### src/rtl/inst_fetch_if.sv
// Fetch-stage bus: instruction-memory req/ack, decoder valid/ready, execute redirect.
// Combinational wiring only; no added latency.
// Memory side holds req until ack; decoder side holds valid until ready.
//
// Ports (master = fetch unit, slave = memory/decoder/execute environment):
//   imem_req/imem_addr  -> memory      imem_ack/imem_rdata <- memory
//   redirect/redirect_pc <- execute    inst_valid/inst/inst_pc -> decoder
//   inst_ready <- decoder              misalign_err/fetch_cnt -> status
interface inst_fetch_if;
   logic        imem_req;
   logic [31:0] imem_addr;
   logic        imem_ack;
   logic [31:0] imem_rdata;
   logic        redirect;
   logic [31:0] redirect_pc;
   logic        inst_valid;
   logic [31:0] inst;
   logic [31:0] inst_pc;
   logic        inst_ready;
   logic        misalign_err;
   logic [31:0] fetch_cnt;

   modport master (
      output imem_req, imem_addr,
      input  imem_ack, imem_rdata,
      input  redirect, redirect_pc,
      output inst_valid, inst, inst_pc,
      input  inst_ready,
      output misalign_err, fetch_cnt
   );

   modport slave (
      input  imem_req, imem_addr,
      output imem_ack, imem_rdata,
      output redirect, redirect_pc,
      input  inst_valid, inst, inst_pc,
      output inst_ready,
      input  misalign_err, fetch_cnt
   );
endinterface

### src/rtl/inst_fetch.sv
// Instruction fetch: holds the PC, fetches words over req/ack, hands them to decode.
// Latency: request one cycle after IDLE/VALID; word valid the cycle after ack.
// Backpressure: held instruction stays put while inst_ready=0; no new request meanwhile.
//
// Ports: clk, rst (async active-high); bus (inst_fetch_if.master) carrying the
// memory req/ack pair, execute redirect, decoder valid/ready and status outputs.
module inst_fetch #(
   parameter logic [31:0] RESET_PC = 32'h0000_0000,
   parameter logic [31:0] NOP_INST = 32'h0000_0013
) (
   input  logic          clk,
   input  logic          rst,
   inst_fetch_if.master  bus
);

   typedef enum logic [2:0] {
      S_IDLE,
      S_FETCH,
      S_DROP,
      S_VALID,
      S_HALT
   } state_t;

   state_t      state_q,     state_d;
   logic [31:0] pc_q,        pc_d;
   logic [31:0] addr_q,      addr_d;
   logic [31:0] inst_q,      inst_d;
   logic [31:0] inst_pc_q,   inst_pc_d;
   logic [31:0] cnt_q,       cnt_d;
   logic        err_q,       err_d;
   // A misaligned redirect arrived while a request was outstanding; the
   // handshake is finished first, then the stage halts.
   logic        halt_pend_q, halt_pend_d;

   logic        redir_bad;

   assign redir_bad = bus.redirect && (bus.redirect_pc[1:0] != 2'b00);

   always_ff @(posedge clk or posedge rst) begin
      if (rst) begin
         state_q     <= S_IDLE;
         pc_q        <= RESET_PC;
         addr_q      <= RESET_PC;
         inst_q      <= NOP_INST;
         inst_pc_q   <= RESET_PC;
         cnt_q       <= 32'd0;
         err_q       <= 1'b0;
         halt_pend_q <= 1'b0;
      end else begin
         state_q     <= state_d;
         pc_q        <= pc_d;
         addr_q      <= addr_d;
         inst_q      <= inst_d;
         inst_pc_q   <= inst_pc_d;
         cnt_q       <= cnt_d;
         err_q       <= err_d;
         halt_pend_q <= halt_pend_d;
      end
   end

   always_comb begin
      state_d     = state_q;
      pc_d        = pc_q;
      addr_d      = addr_q;
      inst_d      = inst_q;
      inst_pc_d   = inst_pc_q;
      cnt_d       = cnt_q;
      err_d       = err_q;
      halt_pend_d = halt_pend_q;

      bus.imem_req     = 1'b0;
      bus.inst_valid   = 1'b0;
      bus.imem_addr    = addr_q;
      bus.inst         = NOP_INST;
      bus.inst_pc      = inst_pc_q;
      bus.misalign_err = err_q;
      bus.fetch_cnt    = cnt_q;

      case (state_q)
         S_IDLE: begin
            state_d = S_FETCH;
            addr_d  = pc_q;
         end

         S_FETCH: begin
            bus.imem_req = 1'b1;
            if (bus.imem_ack) begin
               if (bus.redirect) begin
                  // Returned word belongs to the old path; refetch at target.
                  pc_d = bus.redirect_pc;
                  if (redir_bad) begin
                     state_d = S_HALT;
                     err_d   = 1'b1;
                  end else begin
                     addr_d = bus.redirect_pc;
                  end
               end else begin
                  inst_d    = bus.imem_rdata;
                  inst_pc_d = addr_q;
                  pc_d      = addr_q + 32'd4;
                  state_d   = S_VALID;
               end
            end else if (bus.redirect) begin
               // Address must stay stable until ack, so only pc_q moves.
               pc_d        = bus.redirect_pc;
               halt_pend_d = redir_bad;
               state_d     = S_DROP;
            end
         end

         S_DROP: begin
            bus.imem_req = 1'b1;
            if (bus.redirect) begin
               pc_d = bus.redirect_pc;
               if (redir_bad) begin
                  halt_pend_d = 1'b1;
               end
            end
            if (bus.imem_ack) begin
               halt_pend_d = 1'b0;
               if (halt_pend_q || redir_bad) begin
                  state_d = S_HALT;
                  err_d   = 1'b1;
               end else begin
                  addr_d  = bus.redirect ? bus.redirect_pc : pc_q;
                  state_d = S_FETCH;
               end
            end
         end

         S_VALID: begin
            bus.inst_valid = 1'b1;
            bus.inst       = inst_q;
            // Redirect wins over ready: the held word is on the wrong path.
            if (bus.redirect) begin
               pc_d = bus.redirect_pc;
               if (redir_bad) begin
                  state_d = S_HALT;
                  err_d   = 1'b1;
               end else begin
                  addr_d  = bus.redirect_pc;
                  state_d = S_FETCH;
               end
            end else if (bus.inst_ready) begin
               cnt_d   = cnt_q + 32'd1;
               addr_d  = pc_q;
               state_d = S_FETCH;
            end
         end

         S_HALT: begin
            state_d = S_HALT;
         end

         default: begin
            state_d = S_HALT;
         end
      endcase
   end

endmodule

### src/flat_wrapper.sv
// flat-port wrapper written by rule: the top's interface ports become plain ports
module inst_fetch_flat 
#(
   parameter logic [31:0] RESET_PC = 32'h0000_0000,
   parameter logic [31:0] NOP_INST = 32'h0000_0013
)
  (clk, rst, bus_imem_req, bus_imem_addr, bus_imem_ack, bus_imem_rdata, bus_redirect, bus_redirect_pc, bus_inst_valid, bus_inst, bus_inst_pc, bus_inst_ready, bus_misalign_err, bus_fetch_cnt);
  inst_fetch_if bus_i ();
  input  logic clk;
  input  logic rst;
  output wire logic [$bits(bus_i.imem_req)-1:0] bus_imem_req;
  output wire logic [$bits(bus_i.imem_addr)-1:0] bus_imem_addr;
  input wire logic [$bits(bus_i.imem_ack)-1:0] bus_imem_ack;
  input wire logic [$bits(bus_i.imem_rdata)-1:0] bus_imem_rdata;
  input wire logic [$bits(bus_i.redirect)-1:0] bus_redirect;
  input wire logic [$bits(bus_i.redirect_pc)-1:0] bus_redirect_pc;
  output wire logic [$bits(bus_i.inst_valid)-1:0] bus_inst_valid;
  output wire logic [$bits(bus_i.inst)-1:0] bus_inst;
  output wire logic [$bits(bus_i.inst_pc)-1:0] bus_inst_pc;
  input wire logic [$bits(bus_i.inst_ready)-1:0] bus_inst_ready;
  output wire logic [$bits(bus_i.misalign_err)-1:0] bus_misalign_err;
  output wire logic [$bits(bus_i.fetch_cnt)-1:0] bus_fetch_cnt;
  assign bus_imem_req = bus_i.imem_req;
  assign bus_imem_addr = bus_i.imem_addr;
  assign bus_i.imem_ack = bus_imem_ack;
  assign bus_i.imem_rdata = bus_imem_rdata;
  assign bus_i.redirect = bus_redirect;
  assign bus_i.redirect_pc = bus_redirect_pc;
  assign bus_inst_valid = bus_i.inst_valid;
  assign bus_inst = bus_i.inst;
  assign bus_inst_pc = bus_i.inst_pc;
  assign bus_i.inst_ready = bus_inst_ready;
  assign bus_misalign_err = bus_i.misalign_err;
  assign bus_fetch_cnt = bus_i.fetch_cnt;
  inst_fetch #(.RESET_PC(RESET_PC), .NOP_INST(NOP_INST)) u_core (.clk(clk), .rst(rst), .bus(bus_i));
endmodule
### config.mk
export PLATFORM = asap7
export DESIGN_NAME = inst_fetch_flat
export DESIGN_NICKNAME = d
export VERILOG_FILES = /design/src/rtl/inst_fetch_if.sv /design/src/rtl/inst_fetch.sv /design/src/flat_wrapper.sv
export SDC_FILE = /design/constraint.sdc
export NUM_CORES = 1
export LEC_CHECK = 0
export BUFFER_PORTS_ARGS = -buffer_cell BUFx2_ASAP7_75t_R
export CAP_MARGIN = 25
export CORE_AREA = 2.5 2.5 18 18.2
export CORNER = BC
export DETAILED_ROUTE_END_ITERATION = 10
export DIE_AREA = 0 0 20.5 20.7
export GPL_TIMING_DRIVEN = 0
export PLACE_DENSITY = 0.78
export SYNTH_ARGS = -nofsm -noshare
export SYNTH_HDL_FRONTEND = slang
export SYNTH_SLANG_ARGS = --single-unit
### constraint.sdc
# times in ps, capacitances in fF
create_clock -name clk -period 590 [get_ports clk]
set_input_delay 29.5 -clock clk [delete_from_list [all_inputs] [get_ports clk]]
set_output_delay 29.5 -clock clk [all_outputs]
set_load 1 [all_outputs]
* After elaboration in Yosys (flattened, before gate mapping)
Cells that the tools add are included.
Word-level totals: flip-flop bits (word level) 165, output and inout port bits 131, logic and storage cells 78
Cells by class: $add $sub $neg 2, equality and inequality tests 14, mux-type cells 37, bitwise gates (word level) 1, reductions and logical operators 16
Operators by type and width (number):
- $mux W32 | 11
- $pmux W32 S4 | 1
- $pmux W32 S2 | 1
- $add A32 B1 Y32 const B | 1
- $add A32 B3 Y32 const B | 1
- $mux W3 | 9
- $mux W1 | 12
- $pmux W3 S4 | 1
- $ne A2 B2 Y1 const B | 5
- $ne A3 B3 Y1 const B | 3
- $reduce_and A4 Y1 | 2
- $eq A3 B2 Y1 const B | 2
- $reduce_and A3 Y1 | 2
- $reduce_and A6 Y1 | 1
- $reduce_bool A2 Y1 | 3
- $reduce_and A5 Y1 | 1
- $ne A4 B3 Y1 const B | 1
- $reduce_bool A4 Y1 | 1
- $reduce_or A2 Y1 | 2
- $eq A3 B1 Y1 const B | 1
- $logic_not A3 Y1 | 1
- $ne A3 B2 Y1 const B | 1
- $pmux W1 S3 | 1
- $reduce_bool A3 Y1 | 1
- 5 further kinds | 5

* Logic depth before layout (Yosys ltp)
depth in word-level cells 6, depth in mapped cells 11, mapped depth without buffers 7

* Worst setup path after synthesis
Ideal clock, no wire load.
kind reg-to-reg, from register u_core.state_q[1], to register u_core.cnt_q[28] (netlist: u_core.bus.fetch_cnt[28]), library setup time 15.2 ps, data arrival time 259.8 ps, required time 574.8 ps, setup slack 315.0 ps, stages on the path, launching flop included 8, buffers on the path 1, cell sequence DFFASRHQNx1 OR2x6 OR5x1 OR5x1 OR5x1 BUFx3 OR5x1 XNOR2x1
Between the ends: cells in the longest elaborated chain, start to end 2
Ends and longest elaborated chain:
- from (decl) | RTL line inst_fetch.sv:24 | state_t state_q, state_d;
- from (signal assigned) | RTL line inst_fetch.sv:50 | state_q <= state_d;
- $eq A3 B2 Y1 | RTL line inst_fetch.sv:79 | case (state_q)
- $reduce_and A3 Y1 (no source line)
- to (signal assigned) | RTL line inst_fetch.sv:55 | cnt_q <= cnt_d;
- to (decl) | RTL line inst_fetch.sv:29 | logic [31:0] cnt_q, cnt_d;
No other way between the ends. A chain may end at the register's enable or synchronous reset.

* Worst setup path in the final report
from register u_core.state_q[1], to output port bus_inst[0]
Between the ends: cells in the longest elaborated chain, start to end 2
Ends and longest elaborated chain:
- $eq A3 B2 Y1 | RTL line inst_fetch.sv:79
- $mux W32 | RTL line inst_fetch.sv:79
- to (decl) | RTL line flat_wrapper.sv:18 | output wire logic [$bits(bus_i.inst)-1:0] bus_inst;
No other way between the ends.

==> flow_summary.toml <==
[synth]
syn-instance-count = 935
yosysMostFrequentCell = "DFFASRHQNx1"
syn-cell-area_sq_um = 135
ys_seq_elements = 165
async_reset_ff_share_pct = 100
synth_commonest_cells = "165 x DFFASRHQNx1, 156 x INVx1, 81 x NAND2x1, 74 x OA21x2, 67 x BUFx2"
fraction_of_post_synthesis_cell_area_in_the_top_cell_type_by_area_pct = 46.5
syn_area_per_cell_sq_um = 0.144
synth_sequential_area_ratio_pct = 46.5
synth_largest_area_cell = "DFFASRHQNx1"
dominantRegCellSynth = "DFFASRHQNx1"
synth_cell_types = 35
synth_top_cells_by_area = "DFFASRHQNx1 47%, OA21x2 5.6%, NAND2x1 5.3%"
yosys_warnings = 1

[clocking]
tritoncts_num_sinks = 165
worst_setup_hold_path_clk_slew_ps = 17
tritoncts = "built"
htreeDepth = 4
worst_skew_pair_latency_ps = 65
tritoncts.num_buffers = 17
clock-root-buffer = "BUFx4"
clockBufferDepth = 2
cts.repair_timing.setup_buffer_count = 0
postCtsHoldBufs = 114
postCtsResizedCells = 0

[floorplan]
top_level_ports = 200
die_h_microns = 20.7
floorplan.die.width_microns = 20.5
row_count = 57
die_area_sq_um = 424
core_region_area_sq_um = 238
start_util_pct = 56.6

[global_route]
via_count_of_the_first_global_routing_pass = 10100
grt_first_pass_wirelength_mm = 5.54
grt.total_usage_pct = 10.2
grt_overflow = 0
grt_start_max_net_pins = 58

[sta]
timing.clock.skew_ps = 5.29
grt_setup_unrepaired = "false"
clock.fmax_ghz = 3.09
slew_viol_final = 0
max_slew_headroom_pct = 65.2
timing_hold_violations_final = 0
fin_crit_sh_pct = 54.9
final.setup.tns_ps = 0
worst-slew-pin-transition_ps = 111
final-setup-viol-count = 0
finalWorstPathRequiredPeriod_ps = 324

[layout]
antenna_cells_inserted = 0
areaGrowthSynthToFinish_pct = 31.0
layout-drive-gt1-share_pct = 41.3
fin_nets = 1514
fin_util_pct = 74.1

[job]
drv.max_cap_violation_count = 0

[detailed_routing]
remaining_drc_errors = 0
final_antenna_net_count = 0
detail_route.vias_per_cell = 7.13
routed_wirelength_mm = 3.75
m2_length_mm = 1.20
routed-wl-m4_microns = 612
vias = 11200
detailroute.wirelength.m3_mm = 1.80
drt-wirelength-per-cell_microns = 2.38
drtIter0Drc = 328
detailedRoute.firstPassIterationCount = 4

[critical_path]
crit_type = "reg2out"
cp_max_fo = 10
timing.critical_path.to_type = "output pin"
worst_setup_path_start_kind = "flip-flop"
cp.arrival_ps = 294
critPathRequiredTime_ps = 561

[placement]
gp_congestion = 0.583
portBuffers = 198
place.detailed.hpwl_mm = 2.72

[power_and_ir_drop]
combinationalPowerShare_pct = 36.0
power.density_cell_area_nw_per_um2 = 9440
ir_drop_worst_vdd_mv = 3.55
power_report.internal_total_mw = 1.08
power_frac_seq_pct = 41.0
switching_share_pct = 34.9
design_power_total_mw = 1.66
power.switching_uw = 580
leakage_power_nw = 90.8
clock_power_share_pct = 23.1

[status]
outcome = "finished, final reports clean"

[hold_path]
worstHoldPathType = "in2reg"
kinds of logic (layout without fill, tap and decap cells):
kind of cell             Yosys count  after routing  synth area share, %
XOR/XNOR                          46             46                 5.52
buffers and inverters            227            586                 9.01
AND/OR/NAND/NOR                  206            206                 14.1
other                              1            165               0.0325
adder cells (fa/ha/maj)            1              1               0.0976
flip-flops                       165            165                 46.5
AO/OA/AOI/OAI                    289            289                 24.8
registers in the layout, indices dropped and copies added, names as in the netlist:
signal / flops
u_core.bus.fetch_cnt: 32
u_core.bus.imem_addr: 32
u_core.bus.inst_pc: 32
u_core.bus.misalign_err: 1
u_core.halt_pend_q: 1
u_core.inst_q: 32
u_core.pc_q: 32
u_core.state_q: 3
power by group through the flow:
stage	combinational (mW)	sequential, mW	clock, mW
floorplan	0.426	0.682	0
global placement	0.570	0.696	0
detailed placement	0.578	0.689	0
CTS	0.597	0.680	0.384
global route	0.629	0.688	0.398
finish	0.598	0.681	0.383
area by class of cell:
cell class	instances	area [sq um]
Buffer	71	5.29
Clock buffer	18	3.54
Clock inverter	14	3.00
Fill cell	1219	61.5
Inverter	156	6.85
Multi-Input combinational cell	542	59.8
Sequential cell	165	62.5
Tap cell	114	3.32
Tie cell	165	7.22
Timing Repair Buffer	327	24.6
per-layer routing:
metal | GRT usage, % | share of wire (%) | vias up
M1 | - | - | 4028
M2 | 22.4 | 32 | 5977
M3 | 20.1 | 48 | 1051
M4 | 4.70 | 16 | 146
M5 | 2.61 | 3.8 | 0
M6 | 0 | 0 | 0
M7 | 0 | 0 | -
critical path, cell delays in order (launching register included):
cell	delay (ps)
DFFASRHQNx1	51
BUFx2	30
BUFx2	30
OR3x1	31
BUFx2	32
INVx1	26
NAND2x1	10
BUFx2	17
path summary, 6_finish.rpt:
path / start / endpoint / slack, ps / cells after the start
setup / recovery: u_core.state_q[1]$_DFFE_PP0P_ / bus_inst[0] / 266 / 7
hold / removal: bus_imem_rdata[8] / u_core.inst_q[8]$_DFFE_PP0P_ / 2 / 4
setup reg to reg: u_core.state_q[0]$_DFFE_PP0P_ / u_core.bus.imem_addr[27]$_DFFE_PP0P_ / 293 / 11
hold reg to reg: u_core.pc_q[3]$_DFFE_PP0P_ / u_core.pc_q[3]$_DFFE_PP0P_ / 39 / 1
max in group asynchronous: rst / u_core.inst_q[1]$_DFFE_PP1P_ / 430 / 6
min in group asynchronous: rst / u_core.bus.fetch_cnt[30]$_DFFE_PP0P_ / 4 / 4
per-stage QoR:
stage	hold slack, ps	cell area (sq um)	setup WS (ps)	cells
final	2.10	176	266	1572
after global routing	-1.05	176	257	1572
after CTS	0.191	175	272	1560
after detailed placement	38.6	160	300	1414
after global placement	38.4	159	-2.27	1411
after floorplan	34.0	142	130	1099
cell usage in the layout (no fill, tap or decap), types with 24 or more instances in the layout:
cell and n:
AO21x1 54, AO221x1 35, AO22x1 24, AOI21x1 30, BUFx2 391, DFFASRHQNx1 165
INVx1 155, NAND2x1 81, NOR2x1 40, OA211x2 28, OA21x2 74, OR3x1 28
TIEHIx1 165, XNOR2x2 42
No activity file was read; power rests on OpenSTA's default activity.
